`src/rtl/imem_program_loader_if.sv`:
```
// Loader bus bundle: host byte stream (valid/ready) plus the instruction-memory write port.
interface imem_program_loader_if #(
   parameter int ADDR_WIDTH = 8
);
   logic                  in_valid;
   logic [7:0]            in_data;
   logic                  in_ready;
   logic                  imem_we;
   logic [ADDR_WIDTH-1:0] imem_addr;
   logic [31:0]           imem_wdata;

   modport master (
      output in_valid, in_data,
      input  in_ready, imem_we, imem_addr, imem_wdata
   );

   modport slave (
      input  in_valid, in_data,
      output in_ready, imem_we, imem_addr, imem_wdata
   );
endinterface

```
`src/rtl/imem_program_loader.sv`:
```
// Length-prefixed little-endian byte stream -> 32-bit instruction-memory writes; holds the core in reset while loading.
// Optional trailing XOR checksum byte enabled by defining IMEM_LOADER_CHECKSUM_EN.
module imem_program_loader #(
   parameter int ADDR_WIDTH = 8
) (
   input  logic                  clk,
   input  logic                  reset,
   input  logic                  start,
   imem_program_loader_if.slave  bus,
   output logic                  cpu_reset,
   output logic                  busy,
   output logic                  done,
   output logic                  error,
   output logic [15:0]           word_count
);

   typedef enum logic [2:0] {
      S_IDLE,
      S_HDR0,
      S_HDR1,
      S_DATA,
      S_WRITE,
      S_RUN,
      S_ERR
`ifdef IMEM_LOADER_CHECKSUM_EN
      , S_CSUM
`endif
   } state_t;

   localparam logic [16:0] CAPACITY = 17'(1) << ADDR_WIDTH;

   state_t                state_q, state_d;
   logic [15:0]           count_q, count_d;
   logic [ADDR_WIDTH-1:0] widx_q, widx_d;
   logic [1:0]            bidx_q, bidx_d;
   logic [31:0]           word_q, word_d;
`ifdef IMEM_LOADER_CHECKSUM_EN
   logic [7:0]            csum_q, csum_d;
`endif

   logic [15:0] hdr_count;
   logic        last_word;

   assign hdr_count  = {bus.in_data, count_q[7:0]};
   assign last_word  = (16'(widx_q) == (count_q - 16'd1));
   assign word_count = count_q;

   always_ff @(posedge clk or negedge reset) begin
      if (!reset) begin
         state_q <= S_IDLE;
         count_q <= '0;
         widx_q  <= '0;
         bidx_q  <= '0;
         word_q  <= '0;
`ifdef IMEM_LOADER_CHECKSUM_EN
         csum_q  <= '0;
`endif
      end else begin
         state_q <= state_d;
         count_q <= count_d;
         widx_q  <= widx_d;
         bidx_q  <= bidx_d;
         word_q  <= word_d;
`ifdef IMEM_LOADER_CHECKSUM_EN
         csum_q  <= csum_d;
`endif
      end
   end

   always_comb begin
      state_d = state_q;
      count_d = count_q;
      widx_d  = widx_q;
      bidx_d  = bidx_q;
      word_d  = word_q;
`ifdef IMEM_LOADER_CHECKSUM_EN
      csum_d  = csum_q;
`endif
      case (state_q)
         S_IDLE, S_RUN, S_ERR: begin
            if (start) begin
               state_d = S_HDR0;
               count_d = '0;
               widx_d  = '0;
               bidx_d  = '0;
`ifdef IMEM_LOADER_CHECKSUM_EN
               csum_d  = '0;
`endif
            end
         end
         S_HDR0: begin
            if (bus.in_valid) begin
               count_d[7:0] = bus.in_data;
               state_d      = S_HDR1;
            end
         end
         S_HDR1: begin
            if (bus.in_valid) begin
               count_d[15:8] = bus.in_data;
               widx_d        = '0;
               bidx_d        = '0;
               if (hdr_count == 16'd0) begin
`ifdef IMEM_LOADER_CHECKSUM_EN
                  state_d = S_CSUM;
`else
                  state_d = S_RUN;
`endif
               end else if ({1'b0, hdr_count} > CAPACITY) begin
                  state_d = S_ERR;
               end else begin
                  state_d = S_DATA;
               end
            end
         end
         S_DATA: begin
            if (bus.in_valid) begin
               word_d[{bidx_q, 3'b000} +: 8] = bus.in_data;
               bidx_d = bidx_q + 2'd1;
`ifdef IMEM_LOADER_CHECKSUM_EN
               csum_d = csum_q ^ bus.in_data;
`endif
               if (bidx_q == 2'd3) state_d = S_WRITE;
            end
         end
         S_WRITE: begin
            if (last_word) begin
`ifdef IMEM_LOADER_CHECKSUM_EN
               state_d = S_CSUM;
`else
               state_d = S_RUN;
`endif
            end else begin
               widx_d  = widx_q + 1'b1;
               state_d = S_DATA;
            end
         end
`ifdef IMEM_LOADER_CHECKSUM_EN
         S_CSUM: begin
            if (bus.in_valid) state_d = (bus.in_data == csum_q) ? S_RUN : S_ERR;
         end
`endif
         default: state_d = S_IDLE;
      endcase
   end

   always_comb begin
      bus.in_ready   = 1'b0;
      bus.imem_we    = 1'b0;
      bus.imem_addr  = '0;
      bus.imem_wdata = '0;
      cpu_reset      = 1'b1;
      busy           = 1'b0;
      done           = 1'b0;
      error          = 1'b0;
      case (state_q)
         S_HDR0, S_HDR1, S_DATA: begin
            bus.in_ready = 1'b1;
            busy         = 1'b1;
         end
         S_WRITE: begin
            busy           = 1'b1;
            bus.imem_we    = 1'b1;
            bus.imem_addr  = widx_q;
            bus.imem_wdata = word_q;
         end
         S_RUN: begin
            cpu_reset = 1'b0;
            done      = 1'b1;
         end
         S_ERR: error = 1'b1;
`ifdef IMEM_LOADER_CHECKSUM_EN
         S_CSUM: begin
            bus.in_ready = 1'b1;
            busy         = 1'b1;
         end
`endif
         default: ;
      endcase
   end

endmodule

```
`src/flat_wrapper.sv`:
```
// flat-port wrapper written by rule: the top's interface ports become plain ports
module imem_program_loader_flat 
#(
   parameter int ADDR_WIDTH = 8
)
  (clk, reset, start, cpu_reset, busy, done, error, word_count, bus_in_valid, bus_in_data, bus_in_ready, bus_imem_we, bus_imem_addr, bus_imem_wdata);
  imem_program_loader_if #(.ADDR_WIDTH(ADDR_WIDTH)) bus_i ();
  input  logic clk;
  input  logic reset;
  input  logic start;
  output logic cpu_reset;
  output logic busy;
  output logic done;
  output logic error;
  output logic [15:0] word_count;
  input wire logic [$bits(bus_i.in_valid)-1:0] bus_in_valid;
  input wire logic [$bits(bus_i.in_data)-1:0] bus_in_data;
  output wire logic [$bits(bus_i.in_ready)-1:0] bus_in_ready;
  output wire logic [$bits(bus_i.imem_we)-1:0] bus_imem_we;
  output wire logic [$bits(bus_i.imem_addr)-1:0] bus_imem_addr;
  output wire logic [$bits(bus_i.imem_wdata)-1:0] bus_imem_wdata;
  assign bus_i.in_valid = bus_in_valid;
  assign bus_i.in_data = bus_in_data;
  assign bus_in_ready = bus_i.in_ready;
  assign bus_imem_we = bus_i.imem_we;
  assign bus_imem_addr = bus_i.imem_addr;
  assign bus_imem_wdata = bus_i.imem_wdata;
  imem_program_loader #(.ADDR_WIDTH(ADDR_WIDTH)) u_core (.clk(clk), .reset(reset), .start(start), .bus(bus_i), .cpu_reset(cpu_reset), .busy(busy), .done(done), .error(error), .word_count(word_count));
endmodule
```
`config.mk`:
```
export PLATFORM = ihp-sg13g2
export DESIGN_NAME = imem_program_loader_flat
export DESIGN_NICKNAME = d
export VERILOG_FILES = /design/src/rtl/imem_program_loader_if.sv /design/src/rtl/imem_program_loader.sv /design/src/flat_wrapper.sv
export SDC_FILE = /design/constraint.sdc
export NUM_CORES = 1
export LEC_CHECK = 0
export ABC_CLOCK_PERIOD_IN_PS = 3900
export BUFFER_PORTS_ARGS = -buffer_cell sg13g2_buf_2
export CAP_MARGIN = 30
export CORE_MARGIN = 24
export CORE_UTILIZATION = 40
export DETAILED_ROUTE_END_ITERATION = 8
export HOLD_SLACK_MARGIN = 0.06
export MAX_ROUTING_LAYER = Metal4
export PLACE_DENSITY = 0.71
export SYNTH_ARGS = -nofsm -noshare
export SYNTH_HDL_FRONTEND = slang
export SYNTH_SLANG_ARGS = --single-unit
```
`constraint.sdc`:
```
create_clock -name clk -period 3.9 [get_ports clk]
set_input_delay 0.195 -clock clk [delete_from_list [all_inputs] [get_ports clk]]
set_output_delay 0.195 -clock clk [all_outputs]
set_load 0.02 [all_outputs]
```
`ihp-sg13g2_excerpts/config.mk`:
```
# Excerpt of ihp-sg13g2/config.mk
# A value set with ?= is a default, which the design's own settings replace.
export DONT_USE_CELLS += \
sg13g2_lgcp_1 \
sg13g2_sighold \
sg13g2_slgcp_1 \
sg13g2_dfrbp_2
export CORE_MARGIN ?= 17.5
export PLACE_DENSITY ?= 0.65
export MIN_ROUTING_LAYER    ?= Metal2
export MAX_ROUTING_LAYER    ?= Metal5
```
`ihp-sg13g2_excerpts/tech.lef`:
```
# Excerpt of ihp-sg13g2/lef/sg13g2_tech.lef
LAYER Metal1
  TYPE ROUTING ;
  DIRECTION HORIZONTAL ;
  PITCH 0.42 ;
  WIDTH 0.16 ;
END Metal1
LAYER Metal2
  TYPE ROUTING ;
  DIRECTION VERTICAL ;
  PITCH 0.48 ;
  WIDTH 0.20 ;
END Metal2
LAYER Metal3
  TYPE ROUTING ;
  DIRECTION HORIZONTAL ;
  PITCH 0.42 ;
  WIDTH 0.20 ;
END Metal3
LAYER Metal4
  TYPE ROUTING ;
  DIRECTION VERTICAL ;
  PITCH 0.48 ;
  WIDTH 0.20 ;
END Metal4
LAYER Metal5
  TYPE ROUTING ;
  DIRECTION HORIZONTAL ;
  PITCH 0.42 ;
  WIDTH 0.20 ;
END Metal5
# Excerpt of ihp-sg13g2/lef/sg13g2_stdcell.lef
SITE CoreSite
  CLASS CORE ;
  SIZE 0.48 BY 3.78 ;
END CoreSite
```
`ihp-sg13g2_excerpts/setRC.tcl`:
```
# Excerpt of ihp-sg13g2/setRC.tcl
# Resistance in kohm and capacitance in pF, per um of wire. Final timing uses extracted values instead.
set_layer_rc -layer Metal2 -resistance 2.53519E-03 -capacitance 1.69121E-04
set_layer_rc -layer Metal3 -resistance 1.54329E-03 -capacitance 1.82832E-04
set_layer_rc -layer Metal4 -resistance 6.31424E-04 -capacitance 1.66454E-04
set_layer_rc -layer Metal5 -resistance 6.84051E-04 -capacitance 8.57431E-05
set_wire_rc -signal -resistance 2.07259E-03 -capacitance 1.73072E-04
set_wire_rc -clock -resistance 2.48603E-03 -capacitance 1.44812E-04
```
`ihp-sg13g2_excerpts/cells.lib`:
```
/* An excerpt, not the whole library; the values are those that the flow read. It holds, for a
   selection of cell families, the type with the most total area after synthesis of run 1. Some
   cells of the worst setup path after layout of run 1 are included. Delay tables are given for some
   arcs of that path. Everything else is left out. */
/* ihp-sg13g2/lib/sg13g2_stdcell_typ_1p20V_25C.lib */
library (sg13g2_stdcell_typ_1p20V_25C) {
  delay_model : table_lookup;
  capacitive_load_unit (1,pf);
  leakage_power_unit : "1pW";
  time_unit : "1ns";
  voltage_unit : "1V";
  input_threshold_pct_fall : 50;
  input_threshold_pct_rise : 50;
  nom_temperature : 25;
  nom_voltage : 1.2;
  output_threshold_pct_fall : 50;
  output_threshold_pct_rise : 50;
  slew_lower_threshold_pct_fall : 20;
  slew_lower_threshold_pct_rise : 20;
  slew_upper_threshold_pct_fall : 80;
  slew_upper_threshold_pct_rise : 80;
  operating_conditions (sg13g2_stdcell_typ_1p20V_25C) {
    process : 1;
    temperature : 25;
    voltage : 1.2;
  }
  lu_table_template (TIMING_DELAY_7x7ds1) {
    variable_1 : input_net_transition;
    variable_2 : total_output_net_capacitance;
  }
  cell (sg13g2_and2_1) {
    area : 9.072;
    cell_leakage_power : 137.61;
    pin (X) {
      direction : "output";
      function : "(A*B)";
    }
    pin (A) {
      direction : "input";
      capacitance : 0.00254256;
    }
    pin (B) {
      direction : "input";
      capacitance : 0.00253612;
    }
  }
  cell (sg13g2_buf_2) {
    area : 9.072;
    pin (X) {
      direction : "output";
      function : "A";
      timing () {
        related_pin : "A";
        timing_sense : positive_unate;
        timing_type : combinational;
        cell_rise (TIMING_DELAY_7x7ds1) {
          index_1 ("0.0186, 0.0966, 0.174, 0.3294, 0.6408, 1.263, 2.5074");
          index_2 ("0.001, 0.0468, 0.078, 0.1296, 0.216, 0.36, 0.6");
          values ( \
            "0.0560683, 0.126202, 0.169967, 0.241918, 0.362315, 0.562233, 0.895548", \
            "0.0935084, 0.164723, 0.20844, 0.280341, 0.400506, 0.601202, 0.934418", \
            "0.117733, 0.190429, 0.234213, 0.306203, 0.42641, 0.626761, 0.960431", \
            "0.152792, 0.229717, 0.272788, 0.344359, 0.46425, 0.664215, 0.997503", \
            "0.200937, 0.287749, 0.330368, 0.401223, 0.520785, 0.719891, 1.05289", \
            "0.26609, 0.368462, 0.411913, 0.48229, 0.601108, 0.800279, 1.13212", \
            "0.354724, 0.48041, 0.528316, 0.600564, 0.719995, 0.917843, 1.24889" \
          );
        }
      }
    }
    pin (A) {
      direction : "input";
      capacitance : 0.00261926;
    }
  }
  cell (sg13g2_dfrbpq_1) {
    area : 48.9888;
    cell_leakage_power : 510.516;
    pin (Q) {
      direction : "output";
      function : "IQ";
      timing () {
        related_pin : "CLK";
        timing_sense : non_unate;
        timing_type : rising_edge;
        cell_rise (TIMING_DELAY_7x7ds1) {
          index_1 ("0.0186, 0.0966, 0.174, 0.3294, 0.6408, 1.263, 2.5074");
          index_2 ("0.001, 0.0234, 0.039, 0.0648, 0.108, 0.18, 0.3");
          values ( \
            "0.156312, 0.221556, 0.264872, 0.336742, 0.456284, 0.655461, 0.98727", \
            "0.193883, 0.259702, 0.303134, 0.374646, 0.494267, 0.693571, 1.02603", \
            "0.219552, 0.28525, 0.328671, 0.400172, 0.519756, 0.718981, 1.05283", \
            "0.258003, 0.323679, 0.367198, 0.438686, 0.558207, 0.75734, 1.0894", \
            "0.313349, 0.378983, 0.422406, 0.494019, 0.613563, 0.812697, 1.14462", \
            "0.389671, 0.455303, 0.498808, 0.570266, 0.689911, 0.889149, 1.22102", \
            "0.492522, 0.55849, 0.601935, 0.673454, 0.793027, 0.992345, 1.32417" \
          );
        }
      }
    }
    pin (CLK) {
      direction : "input";
      capacitance : 0.00276968;
    }
    pin (D) {
      direction : "input";
      capacitance : 0.00141962;
    }
    pin (RESET_B) {
      direction : "input";
      capacitance : 0.00508666;
    }
    ff (IQ,IQN) {
      clear : "RESET_B'";
      clocked_on : "CLK";
      next_state : "D";
    }
  }
  cell (sg13g2_inv_1) {
    area : 5.4432;
    pin (Y) {
      direction : "output";
      function : "!(A)";
      timing () {
        related_pin : "A";
        timing_sense : negative_unate;
        timing_type : combinational;
        cell_rise (TIMING_DELAY_7x7ds1) {
          index_1 ("0.0186, 0.0966, 0.174, 0.3294, 0.6408, 1.263, 2.5074");
          index_2 ("0.001, 0.0234, 0.039, 0.0648, 0.108, 0.18, 0.3");
          values ( \
            "0.0205647, 0.0848969, 0.128137, 0.199515, 0.318905, 0.518173, 0.849492", \
            "0.0398334, 0.127379, 0.172342, 0.243951, 0.363448, 0.563548, 0.894211", \
            "0.0494593, 0.16103, 0.211237, 0.285953, 0.405855, 0.604919, 0.93662", \
            "0.06145, 0.213087, 0.276414, 0.363301, 0.491278, 0.693125, 1.02497", \
            "0.0755205, 0.288689, 0.374069, 0.487653, 0.64212, 0.86334, 1.20383", \
            "0.0904964, 0.386189, 0.508826, 0.663145, 0.869187, 1.1435, 1.52963", \
            "0.103076, 0.507299, 0.680755, 0.904929, 1.19043, 1.56201, 2.05537" \
          );
        }
      }
    }
    pin (A) {
      direction : "input";
      capacitance : 0.00286745;
    }
  }
  cell (sg13g2_mux2_1) {
    area : 18.144;
    cell_leakage_power : 246.339;
    pin (X) {
      direction : "output";
      function : "(!S*A0)+(S*A1)";
    }
    pin (A0) {
      direction : "input";
      capacitance : 0.00278055;
    }
    pin (A1) {
      direction : "input";
      capacitance : 0.00288461;
    }
    pin (S) {
      direction : "input";
      capacitance : 0.00505031;
    }
  }
  cell (sg13g2_nand2_1) {
    area : 7.2576;
    cell_leakage_power : 81.2456;
    pin (Y) {
      direction : "output";
      function : "!(A*B)";
    }
    pin (A) {
      direction : "input";
      capacitance : 0.00288593;
    }
    pin (B) {
      direction : "input";
      capacitance : 0.00297812;
    }
  }
}
```
**Yosys cells after proc, flatten, opt, wreduce, memory -nomap -nowiden**

Index checks and enable logic that the tools add are counted.

- Memory bits (writable): 0
- Bits of input ports: 12
- Memories kept: 0
- Word-level logic and storage cells: 72
- Bits in latches: 0
- Memory bits (read-only): 0
- Output and inout bits: 62
- Register bits: 61

- Equality and inequality tests: 14
- Reductions and logical operators: 15
- $mul: 0
- Bitwise gates (word level): 0
- Mux-type cells: 30
- Shift operators: 2
- Div/mod/pow operators: 0
- $lt $le $gt $ge: 1
- $add $sub $neg: 4

Operators by type and width:

| kind | number |
|---|---|
| two-way mux 8 bit | 5 |
| bitwise mux 32 bit | 1 |
| two-way mux 32 bit | 1 |
| case mux 8 bit (2 select lines) | 2 |
| variable shift 8 x 7 -> 32 bit (first input constant) | 1 |
| variable part select 8 x 7 -> 32 bit | 1 |
| two-way mux 3 bit | 8 |
| case mux 8 bit (3 select lines) | 1 |
| == test 8 x 16 -> 1 bit | 1 |
| > comparator 16 x 9 -> 1 bit (second input constant) | 1 |
| zero test 16 bit | 1 |
| two-way mux 16 bit | 1 |
| subtractor 16 x 1 -> 16 bit (second input constant) | 1 |
| case mux 3 bit (5 select lines) | 1 |
| inequality test 2 bit (second input constant) | 5 |
| == test 3 bit (second input constant) | 3 |
| adder 8 x 1 -> 8 bit (second input constant) | 1 |
| AND reduction 4 bit | 2 |
| negation 5 -> 7 bit | 1 |
| == test 3 x 2 -> 1 bit (second input constant) | 2 |
| two-way mux 1 bit | 6 |
| two-way mux 2 bit | 3 |
| case mux 2 bit (3 select lines) | 1 |
| AND reduction 3 bit | 2 |
| other kinds (11) | 14 |

**Longest topological paths before layout**

Gate-level depths: netlist of run 1.

- Word-level depth: 5
- Depth in mapped cells: 9
- Mapped depth without buffers: 7

**Worst setup path before layout of run 1**

No wires, ideal clock.

- Kind: register -> register
- Start point: reg u_core.count_q[0] (netlist: u_core.word_count[0])
- End point: reg u_core.widx_q[2]
- Clock period less this slack: 1412 ps
- Stages on the path, launching flop included: 9
- Slack: 2488 ps
- Data required time: 3774 ps
- Setup time: 126 ps
- Data arrival time: 1286 ps
- Buffers on the path: 1
- Cell sequence: dfrbpq_1 nor4_2 and4_1 nor3_1 or4_2 nand2_2 buf_8 or4_2 nand3_1

- Cells in the longest elaborated chain, start to end: 4

Ends and longest elaborated chain:

| what | RTL line | RTL |
|---|---|---|
| from (decl) | imem_program_loader.sv:33 | `logic [15:0] count_q, count_d;` |
| from (signal assigned) | imem_program_loader.sv:60 | `count_q <= count_d;` |
| subtractor 16 x 1 -> 16 bit | imem_program_loader.sv:45 | `assign last_word = (16'(widx_q) == (count_q - 16'd1));` |
| == test 8 x 16 -> 1 bit | imem_program_loader.sv:45 |  |
| inequality test 2 bit (no source line) | n/a |  |
| AND reduction 4 bit (no source line) | n/a |  |
| to (signal assigned) | imem_program_loader.sv:61 | `widx_q <= widx_d;` |
| to (decl) | imem_program_loader.sv:34 | `logic [ADDR_WIDTH-1:0] widx_q, widx_d;` |

No other way between the ends.
A chain may end at the register's enable or synchronous reset.

**Worst setup path after layout of run 1**

- Start point: reg u_core.state_q[2]
- End point: out bus_imem_wdata[14]

- Cells in the longest elaborated chain, start to end: 2

Ends and longest elaborated chain:

| what | RTL line | RTL |
|---|---|---|
| from (decl) | imem_program_loader.sv:32 | `state_t state_q, state_d;` |
| from (signal assigned) | imem_program_loader.sv:59 | `state_q <= state_d;` |
| == test 3 bit | imem_program_loader.sv:155 | `case (state_q)` |
| two-way mux 32 bit | imem_program_loader.sv:155 |  |
| to (decl) | flat_wrapper.sv:21 | `output wire logic [$bits(bus_i.imem_wdata)-1:0] bus_imem_wdata;` |

No other way between the ends.

**Cells and area after synthesis of run 1, for the excerpt's cell types**

Instances and area:

| cell | number | area of all instances (um^2) |
|---|---|---|
| dfrbpq_1 | 61 | 2988.3 |
| mux2_1 | 39 | 707.6 |
| and2_1 | 41 | 372.0 |
| nand2_1 | 36 | 261.3 |
| inv_1 | 17 | 92.5 |
| buf_2 | 1 | 9.1 |
| other types (30) | 153 | 1579.8 |
| total | 348 | 6010.5 |

**Worst setup path after layout of run 1, arc by arc**

Loads are pin plus wire capacitance. Wire resistance can move a delay away from a plain table lookup.

- Kind: register -> output
- Launch clock arrival: 0.3207 ns

Arcs:

| cell | timing arc | transitions | wire delay to the input (ns) | slew at the input (ns) | load (pF) | cell delay (ns) |
|---|---|---|---|---|---|---|
| dfrbpq_1 | CLK -> Q | rise -> rise | 0.0000 | 0.0303 | 0.0198 | 0.2167 |
| buf_1 | A -> X | rise -> rise | 0.0000 | 0.0880 | 0.0196 | 0.1342 |
| buf_1 | A -> X | rise -> rise | 0.0001 | 0.0880 | 0.0234 | 0.1455 |
| buf_1 | A -> X | rise -> rise | 0.0002 | 0.1020 | 0.0305 | 0.1703 |
| nand2_1 | A -> Y | rise -> fall | 0.0001 | 0.1301 | 0.0161 | 0.1411 |
| inv_1 | A -> Y | fall -> rise | 0.0002 | 0.1218 | 0.0412 | 0.1906 |
| buf_1 | A -> X | rise -> rise | 0.0010 | 0.1779 | 0.0307 | 0.1916 |
| buf_1 | A -> X | rise -> rise | 0.0008 | 0.1316 | 0.0289 | 0.1741 |
| and2_1 | B -> X | rise -> rise | 0.0002 | 0.1239 | 0.0068 | 0.1272 |
| buf_2 | A -> X | rise -> rise | 0.0001 | 0.0416 | 0.0247 | 0.1032 |

- Data arrival time: 1.9185 ns
- Data required time: 3.7050 ns
- Slack: 1.7865 ns

==> reports/qor.txt, run 1 <==
WL Metal2 - 6996 um
Setup ws final - 1787 ps
Initial antenna violation count - 0
Setup bufs post-CTS - 0
Peak VDD IR - 3.724 mV
Hold buffers post-CTS - 0
DP Cell Count - 430
Detailed router's first-iteration violation count - 177
Pre-CTS WS - 2090 ps
Die Wd - 170.6 um
Metal3 WL - 5427 um
Initial Util - 41.91%
Crit path from - u_core.state_q[2]$_DFFE_PN0P_
Clock Skew - 3.469 ps
Port bufs - 73
Number of CTS-inserted buffers - 17
Via-per-instance ratio - 6.207
Final period utilization - 54.19%
Final min period - 2113 ps
Main synth FF type - dfrbpq_1
Setup TNS - 0 ps
Synthesized area - 0.006011 sq mm
DRT antenna net count - 0
Largest net degree at the start of global routing - 17
Worst reg2reg endpoint - u_core.word_count[9]$_DFFE_PN0P_
Crit Path Category - flip-flop to primary output
Violated checks - fanout limit
TritonCTS clock tree - done
Post-Syn Nets - 360
Layout Nets - 461
CTS max path bufs - 2
Post-Synthesis Cells - 348
CTS sink count - 61
CP required - 3700 ps
Post-synth top area share - 49.72%
Critical Path AT - 1920 ps
Final Non-Filler Cells - 450
Hold EP - u_core.word_q[16]$_DFFE_PN0P_
H-Tree Depth - 4
# diodes - 0
Number of max-fanout violations in the final report - 1
Critical R2R Launch - u_core.state_q[2]$_DFFE_PN0P_
Status - finished, violations left
Final WL - 12740 um
Tap Cells - 0
RePlAce Congestion - 0.6335
Fin. Hold Viols - 0
Area growth syn-to-layout - 18.47%
DRC violations left - 0
RSZ-0062 raised after global routing - no
Yosys warns - 1
Post-CTS sizing - 0
Final setup fails - 0
Vias - 2793
Cell row count - 31
Synth Register Bits - 61
Crit path launch type - flip-flop
IO Pins - 74
# Max-Cap Violations - 0
Most instantiated cells after synthesis - 61 x dfrbpq_1, 41 x and2_1, 39 x mux2_1
Slew HR - 83.88%
DRT Pass-1 Iters - 4
Least-Margin Pin Slew - 404.2 ps
Syn avg cell area - 17.27 sq um
Worst skew pair latency - 320 ps
R2R depth - 11
Chip Height - 170.6 um
Seq/Total Area, Yosys - 49.72%
Total track usage - 8.468%
Area contributors post-synth - dfrbpq_1 50%, mux2_1 12%, and2_1 6.2%, nand2_1 4.3%, o21ai_1 3.8%
CORE AREA - 0.01434 sq mm
Routed length per instance - 28.31 um
Largest area contributor in the netlist - dfrbpq_1
Cell Pwr Density - 324.5 mW/mm^2
Post-DP HPWL - 9816 um
Final Max Tran Viols - 0
Hold Path Class - input port to flip-flop
Proportion of layout cells with a drive suffix above 1 - 23.11%
LEAKAGE - 0.4930 uW
Vias in the first global route - 2975
CP max FO - 8
Fmax - 0.4732 GHz
CTS root buf - buf_4
Number of distinct library cells after synthesis - 36
DR WL Metal4 - 313 um
Worst R2R Setup Slack - 2060 ps
Clock slew at reported path FFs - 30 ps
Hold_sp - bus_in_data[0]
Global-route wire length before repair - 20110 um
Setup crit end kind - primary output
Leading cell type by number of instances after synthesis - dfrbpq_1
Congestion Overflow GR - 0
Die Area - 0.02910 sq mm
Fill count - 826
WHS Path Cells - 2
worst max path at each step:
| stage | endpoint | slack [ps] | cells past startpoint |
|---|---|---|---|
| after floorplan | u_core.widx_q[2]$_DFFE_PN0P_ | 2490 | 8 |
| after global placement | u_core.word_count[11]$_DFFE_PN0P_ | 2180 | 11 |
| after detailed placement | u_core.word_count[9]$_DFFE_PN0P_ | 2090 | 11 |
| after CTS | bus_imem_wdata[14] | 1760 | 9 |
| after global routing | bus_imem_wdata[14] | 1520 | 9 |
| final | bus_imem_wdata[14] | 1790 | 9 |
state kept, by name (all words and copies together), names as in the netlist:
signal,cells
u_core.bidx_q,2
u_core.word_count,16
u_core.widx_q,8
u_core.word_q,32
u_core.state_q,3
area by class of cell:
class                   instances  area (sq um)  share of cell area [%]
clock buffers                  17         391.9                   5.503
clock inverters                 3         16.33                  0.2293
inverters                      17         92.53                   1.299
multi-input cells             251          2767                   38.85
flip-flops and latches         61          2988                   41.96
repair buffers                101         865.5                   12.15
layout by cell type, fill, tap and decap left out, types with 3 or more instances in the layout:
cell type | Yosys | layout
or4_2 | 6 | 6
o21ai_1 | 25 | 25
nor2b_1 | 8 | 8
nor2_1 | 14 | 14
nand2_1 | 36 | 36
a21oi_1 | 6 | 6
a22oi_1 | 15 | 15
nand2b_1 | 7 | 7
xor2_1 | 5 | 5
buf_8 | 1 | 16
inv_1 | 17 | 20
nand4_1 | 3 | 3
nand3b_1 | 3 | 3
mux2_1 | 39 | 39
nor3_2 | 3 | 3
nor3_1 | 6 | 6
nand3_1 | 9 | 9
and2_1 | 41 | 41
buf_1 | 16 | 28
buf_2 | 1 | 73
dfrbpq_1 | 61 | 61
or2_1 | 4 | 4
nor4_1 | 6 | 6
power by group:
part | internal, uW | switching, uW | total, uW
Clock | 310 | 171 | 481
Combinational | 268 | 342 | 609
Sequential | 1120 | 95.8 | 1220
routing by layer:
metal / track usage (%) / part of all wire (%)
Metal5: - / 0
Metal4: 0.04663 / 2.5
Metal3: 9.456 / 43
Metal2: 15.62 / 55
worst max-delay path, stage by stage, from the launching register on:
cell and delay [ps]:
dfrbpq_1 220, buf_1 130, buf_1 150, buf_1 170
nand2_1 140, inv_1 190, buf_1 190, buf_1 170
and2_1 130, buf_2 100
cell families after synthesis:
| family | share of synthesized area, % |
|---|---|
| compound gates | 8.322 |
| xor+xnor | 1.690 |
| buf+inv | 4.256 |
| flops | 49.72 |
| mux | 12.10 |
| simple gates | 23.91 |
through the flow:
stage / area, sq um / util (%) / hold WS (ps) / power [uW]
final: 7122 / 49.65 / 103.6 / 2311
after CTS: 7122 / 49.65 / 90.08 / 2321
after detailed placement: 6713 / 46.81 / 291.0 / 1837
after floorplan: 6011 / - / 292.0 / 1639
after global routing: 7122 / 49.65 / 85.00 / 2433
after global placement: 6713 / 46.81 / 291.4 / 1821
Power figures use the tool's default switching activity.
==> inputs of run 2 (changes only) <==
--- a/config.mk
+++ b/config.mk
@@ -5,7 +5,8 @@
 export SDC_FILE = /design/constraint.sdc
 export NUM_CORES = 1
 export LEC_CHECK = 0
-export ABC_CLOCK_PERIOD_IN_PS = 3900
+export ABC_AREA = 1
+export ABC_CLOCK_PERIOD_IN_PS = 1910
 export BUFFER_PORTS_ARGS = -buffer_cell sg13g2_buf_2
 export CAP_MARGIN = 30
 export CORE_MARGIN = 24
@@ -13,7 +14,7 @@
 export DETAILED_ROUTE_END_ITERATION = 8
 export HOLD_SLACK_MARGIN = 0.06
 export MAX_ROUTING_LAYER = Metal4
-export PLACE_DENSITY = 0.71
+export PLACE_DENSITY = 0.73
 export SYNTH_ARGS = -nofsm -noshare
 export SYNTH_HDL_FRONTEND = slang
 export SYNTH_SLANG_ARGS = --single-unit
==> constraint.sdc (replaced) <==
create_clock -name clk -period 1.91 [get_ports clk]
set_input_delay 0.0955 -clock clk [delete_from_list [all_inputs] [get_ports clk]]
set_output_delay 0.0955 -clock clk [all_outputs]
set_load 0.02 [all_outputs]
==> reports/qor.txt, run 2 <==
Vias in the first global route - 3102
Final min period - 1681 ps
Initial Util - 41.27%
Congestion Overflow GR - 0
Finished Cell Area - 0.007172 sq mm
H-Tree Depth - 4
Detailed router's first-iteration violation count - 170
Via-per-instance ratio - 5.794
Worst path bufs/invs - 5
Initial antenna violation count - 0
Main synth FF type - dfrbpq_1
Synth Register Bits - 61
Area contributors post-synth - dfrbpq_1 51%, nand2_1 11%, o21ai_1 8.4%, nand3_1 5.8%, nor2b_1 5.6%
Cell row count - 31
Total track usage - 8.805%
CORE AREA - 0.01412 sq mm
Post-DP HPWL - 10540 um
Setup crit end kind - primary output
# diodes - 0
Violated checks - fanout limit
Fill count - 855
Crit Path Category - flip-flop to primary output
RSZ-0062 raised after global routing - no
Post-CTS sizing - 0
CP Cell Sequence - inv_1 -> nor3_2 -> inv_1 -> buf_1 -> buf_1 -> nor2b_1 -> buf_2
Final setup fails - 0
LEAKAGE - 0.4673 uW
DR WL Metal4 - 501 um
Leading cell type in the layout, fill and taps excluded - nand2_1
Delay-heaviest family, CP - buffers and inverters
Synthesized area - 0.005826 sq mm
Largest net degree at the start of global routing - 17
Setup ws final - 228.9 ps
Most instantiated cells after synthesis - 91 x nand2_1, 61 x dfrbpq_1, 54 x o21ai_1
Setup TNS - 0 ps
CTS sink count - 61
Post-Synthesis Cells - 409
Worst path max stage delay - 220 ps
Number of max-fanout violations in the final report - 1
CP max FO - 8
Final core utilization - 50.80%
Top reg by flops - u_core.word_q
Fin. Hold Viols - 0
Commonest non-fill, non-tap cells in the layout - 91 x nand2_1, 73 x buf_2, 61 x dfrbpq_1, 54 x o21ai_1, 48 x inv_1
Final Non-Filler Cells - 529
Post-synth top area share - 51.29%
Port bufs - 73
Layout Nets - 540
Seq/Total Area, Yosys - 51.29%
Cell Pwr Density - 757.6 mW/mm^2
Global-route wire length before repair - 20390 um
Worst skew pair latency - 340 ps
Critical Path AT - 1590 ps
Fmax - 0.5949 GHz
Number of CTS-inserted buffers - 17
Clock slew at reported path FFs - 30 ps
Largest area contributor in the netlist - dfrbpq_1
Final WL - 12870 um
Crit path launch type - flip-flop
Leading cell type by number of instances after synthesis - nand2_1
DRC violations left - 0
IO Pins - 74
DRT Pass-1 Iters - 4
Routed length per instance - 24.33 um
Die Area - 0.02845 sq mm
Final Max Tran Viols - 0
CP required - 1810 ps
Die Wd - 168.7 um
Clock Skew - 9.408 ps
Chip Height - 168.7 um
Max reg flops - 32
Proportion of layout cells with a drive suffix above 1 - 18.34%
Yosys warns - 1
Area growth syn-to-layout - 23.11%
RePlAce Congestion - 0.6377
Hold Path Class - input port to flip-flop
CTS root buf - buf_4
CTS max path bufs - 2
Number of distinct library cells after synthesis - 24
Pre-CTS WS - 222.4 ps
Final period utilization - 88.01%
Vias - 3065
Syn avg cell area - 14.24 sq um
Slew HR - 85.33%
Area post-placement - 0.006603 sq mm
WL Metal2 - 6919 um
DRT antenna net count - 0
Post-Syn Nets - 421
CP max-delay cell - dfrbpq_1
Peak VDD IR - 11.95 mV
DP Cell Count - 499
Tap Cells - 0
# Max-Cap Violations - 0
TritonCTS clock tree - done
Least-Margin Pin Slew - 367.9 ps
Status - finished, violations left
Metal3 WL - 5449 um
[run 2: changes by cell type after synthesis, sizes merged, moves of 5 or more]
cell	previous run	this run
nand3	9	37
xor2	5	0
or4	7	0
nor4	7	1
inv	17	45
a22oi	15	2
xnor2	2	7
mux2	40	1
nor2	15	32
o21ai	25	54
and2	41	0
nand2	37	93
nor2b	8	37
[run 2: path summary, 6_finish.rpt]
| kind | start | to | slack [ps] | cells past startpoint |
|---|---|---|---|---|
| worst min register to register | u_core.word_q[28]$_DFFE_PN0P_ | u_core.word_q[28]$_DFFE_PN0P_ | 290 | 2 |
| worst max register to register | u_core.word_count[0]$_DFFE_PN0P_ | u_core.widx_q[4]$_DFFE_PN0P_ | 240 | 12 |
| max in group asynchronous | reset | u_core.widx_q[5]$_DFFE_PN0P_ | 1000 | 4 |
| worst min-delay path | bus_in_valid | u_core.word_q[20]$_DFFE_PN0P_ | 100 | 3 |
| min in group asynchronous | reset | u_core.word_count[0]$_DFFE_PN0P_ | 350 | 2 |
| worst max-delay path | u_core.state_q[2]$_DFFE_PN0P_ | bus_imem_wdata[24] | 230 | 7 |
[run 2: kinds of logic after synthesis]
family                 count (synthesis)  share of synthesized area [%]
flip-flops                            61                          51.29
AND/OR/NAND/NOR                      215                          30.18
XOR/XNOR                               7                          1.744
multiplexers                           1                         0.3114
AO/OA/AOI/OAI                         64                          10.12
buffers and inverters                 61                          6.353
[run 2: through the flow]
stage,hold slack (ps),power (uW)
CTS,97.62,5429
floorplan,192.5,3802
detailed placement,280.6,4423
global route,83.68,5775
finish,96.91,5434
global placement,276.7,4360
[run 2: where the power goes]
part	internal (uW)	switching, uW
clock network	635	356
registers	2320	190
logic	766	1160
[run 2: layout make-up]
| type | count | area [sq um] | area share (%) |
|---|---|---|---|
| inverter | 45 | 244.9 | 3.415 |
| clock inverter | 3 | 16.33 | 0.2277 |
| timing repair buffer | 116 | 1063 | 14.82 |
| sequential | 61 | 2988 | 41.66 |
| multi-input combinational | 287 | 2468 | 34.40 |
| clock buffer | 17 | 391.9 | 5.464 |
[run 2: worst register-to-register path, stage by stage, from the launching register on]
cell and delay (ps):
dfrbpq_1 220, nor2_2 80, nand3_1 190, nor2b_2 140, nand4_1 150, buf_4 120, nand3_1 40, nand2_1 60
nor2_1 90, nand3_1 170, buf_1 170, nand3_1 60, nand2_1 50
[run 2: layer usage]
layer / vias up / share of wire (%) / track usage, %
Metal3: 81 / 42 / 9.716
Metal4: 0 / 3.9 / 0.03152
Metal5: - / 0 / -
Metal1: 1598 / - / -
Metal2: 1386 / 54 / 16.40
[run 2: timing repair]
item | 4_1_cts | 5_1_grt
setup buffers | 0 | 1
hold endpoints to repair | 21 | 0
endpoints found under the setup margin | 0 | 8
hold buffers | 9 | 0
==> inputs of run 3 (changes only) <==
--- a/config.mk
+++ b/config.mk
@@ -10,11 +10,11 @@
 export BUFFER_PORTS_ARGS = -buffer_cell sg13g2_buf_2
 export CAP_MARGIN = 30
 export CORE_MARGIN = 24
-export CORE_UTILIZATION = 40
+export CORE_UTILIZATION = 45
 export DETAILED_ROUTE_END_ITERATION = 8
 export HOLD_SLACK_MARGIN = 0.06
 export MAX_ROUTING_LAYER = Metal4
-export PLACE_DENSITY = 0.73
+export PLACE_DENSITY = 0.8
 export SYNTH_ARGS = -nofsm -noshare
 export SYNTH_HDL_FRONTEND = slang
 export SYNTH_SLANG_ARGS = --single-unit
==> reports/qor.txt, run 3 (synthesized netlist as in run 2, its figures left out) <==
Post-DP HPWL - 9949 um
Hold_sp - start
RSZ-0062 raised after global routing - no
CP max FO - 7
Via-per-instance ratio - 5.654
Internal - 3723 uW
H-Tree Depth - 4
Least-Margin Pin Slew - 330.6 ps
Vias - 2991
CP Cell Sequence - nor2_2 -> nand3_1 -> nor2b_2 -> nand4_1 -> buf_2 -> nand3_1 -> nand2_1 -> nor2_1 -> nand3_1 -> buf_1 -> nand3_1 -> nand2_1
Combinational Power Share - 35.5%
Top reg by flops - u_core.word_q
Worst skew pair latency - 330 ps
Global-route wire length before repair - 19300 um
Slew HR - 86.82%
Area growth syn-to-layout - 23.26%
LEAKAGE - 0.3711 uW
Final setup fails - 0
Clock Skew - 1.936 ps
Routed length per instance - 23.68 um
Setup crit end kind - flip-flop
Detailed router's first-iteration violation count - 194
Status - finished, violations left
Final WL - 12530 um
Chip Height - 161.8 um
Max reg flops - 32
Violated checks - fanout limit
Largest net degree at the start of global routing - 17
Initial Util - 46.72%
Most used cell, CP - nand3_1
Crit Path Category - flip-flop to flip-flop
Fin. Hold Viols - 0
Setup TNS - 0 ps
# diodes - 0
Critical R2R Launch - u_core.word_count[0]$_DFFE_PN0P_
Die Area - 0.02617 sq mm
Die Wd - 161.8 um
DRC violations left - 0
Fill count - 688
Cell row count - 29
Vias in the first global route - 2943
Total track usage - 9.164%
TritonCTS clock tree - done
Number of CTS-inserted buffers - 17
Congestion Overflow GR - 0
Final core utilization - 57.59%
WHS Path Cells - 6
CTS sink count - 61
Initial antenna violation count - 0
Number of max-fanout violations in the final report - 1
Pre-CTS WS - 208.9 ps
Final min period - 1661 ps
CORE AREA - 0.01247 sq mm
CTS max path bufs - 2
IO Pins - 74
# Max-Cap Violations - 0
DRT antenna net count - 0
RePlAce Congestion - 0.6630
Peak VDD IR - 6.516 mV
CP required - 2120 ps
Crit path launch type - flip-flop
Commonest non-fill, non-tap cells in the layout - 91 x nand2_1, 76 x buf_2, 61 x dfrbpq_1, 54 x o21ai_1, 47 x inv_1
Clock share of power - 18.1%
Final Max Tran Viols - 0
Crit path from - u_core.word_count[0]$_DFFE_PN0P_
Proportion of layout cells with a drive suffix above 1 - 18.90%
Setup ws final - 248.5 ps
Clock slew at reported path FFs - 30 ps
DRT Pass-1 Iters - 4
Net Sw Frac - 31.49%
Hold Path Class - input port to flip-flop
Port bufs - 73
Critical Path AT - 1870 ps
Layout Nets - 540
Cell Pwr Density - 756.7 mW/mm^2
R2R depth - 12
CTS root buf - buf_4
Leading cell type in the layout, fill and taps excluded - nand2_1
Worst path max stage delay - 230 ps
CP max-delay cell - dfrbpq_1
Tap Cells - 0
NetSw - 1711 uW
Final period utilization - 86.99%
Fmax - 0.6019 GHz
Part of the power in registers - 46.4%
==> run 3: worst max-delay path: cells and delay by family, from the launching register on <==
family / cells / cell delay, ps
and+or+nand+nor: 10 / 1020
buffers and inverters: 2 / 290
DFF: 1 / 230
==> run 3: final cells by class <==
cell class / instances / area, sq um / area share (%)
Inverter: 45 / 246.8 / 3.436
Clock buffer: 17 / 391.9 / 5.457
Sequential cell: 61 / 2988 / 41.61
Timing Repair Buffer: 116 / 1071 / 14.91
Clock inverter: 3 / 16.33 / 0.2274
Multi-Input combinational cell: 287 / 2468 / 34.36
==> run 3: final timing paths <==
kind	end	slack, ps
min in group asynchronous	u_core.widx_q[4]$_DFFE_PN0P_	370
max	u_core.widx_q[3]$_DFFE_PN0P_	250
min	u_core.widx_q[0]$_DFFE_PN0P_	130
max in group asynchronous	u_core.word_q[29]$_DFFE_PN0P_	840
min reg2reg	u_core.word_q[9]$_DFFE_PN0P_	290
max reg2reg	u_core.widx_q[3]$_DFFE_PN0P_	250
==> run 3: stage by stage <==
stage | hold WS (ps) | total power, uW | std cells | instance area, sq um
after detailed placement | 278.8 | 4397 | 496 | 6584
after global placement | 278.3 | 4336 | 496 | 6584
after CTS | 110.4 | 5402 | 526 | 7156
after floorplan | 192.5 | 3802 | 409 | 5826
final | 127.7 | 5434 | 529 | 7181
after global routing | 123.1 | 5758 | 529 | 7181
==> run 3: power groups by stage <==
stage	registers (uW)	logic, uW	clock network, uW
finish	2520	1930	983
global route	2560	2140	1060
CTS	2530	1880	997
detailed placement	2540	1850	0
global placement	2530	1810	0
floorplan	2570	1240	0
==> run 3: timing repair <==
action,4_1_cts,5_1_grt
resized for setup,0,1
hold endpoints to repair,21,0
hold buffers,10,0
setup buffers,0,3
endpoints found under the setup margin,0,17
==> run 3: routing by layer <==
metal   routed length, um  vias up  part of all wire, %  track usage [%]
Metal1                  -     1598                    -                -
Metal5                  0        -                    0                -
Metal3               5285       76                   42            9.778
Metal4                480        0                  3.8                0
Metal2               6761     1317                   54            17.53
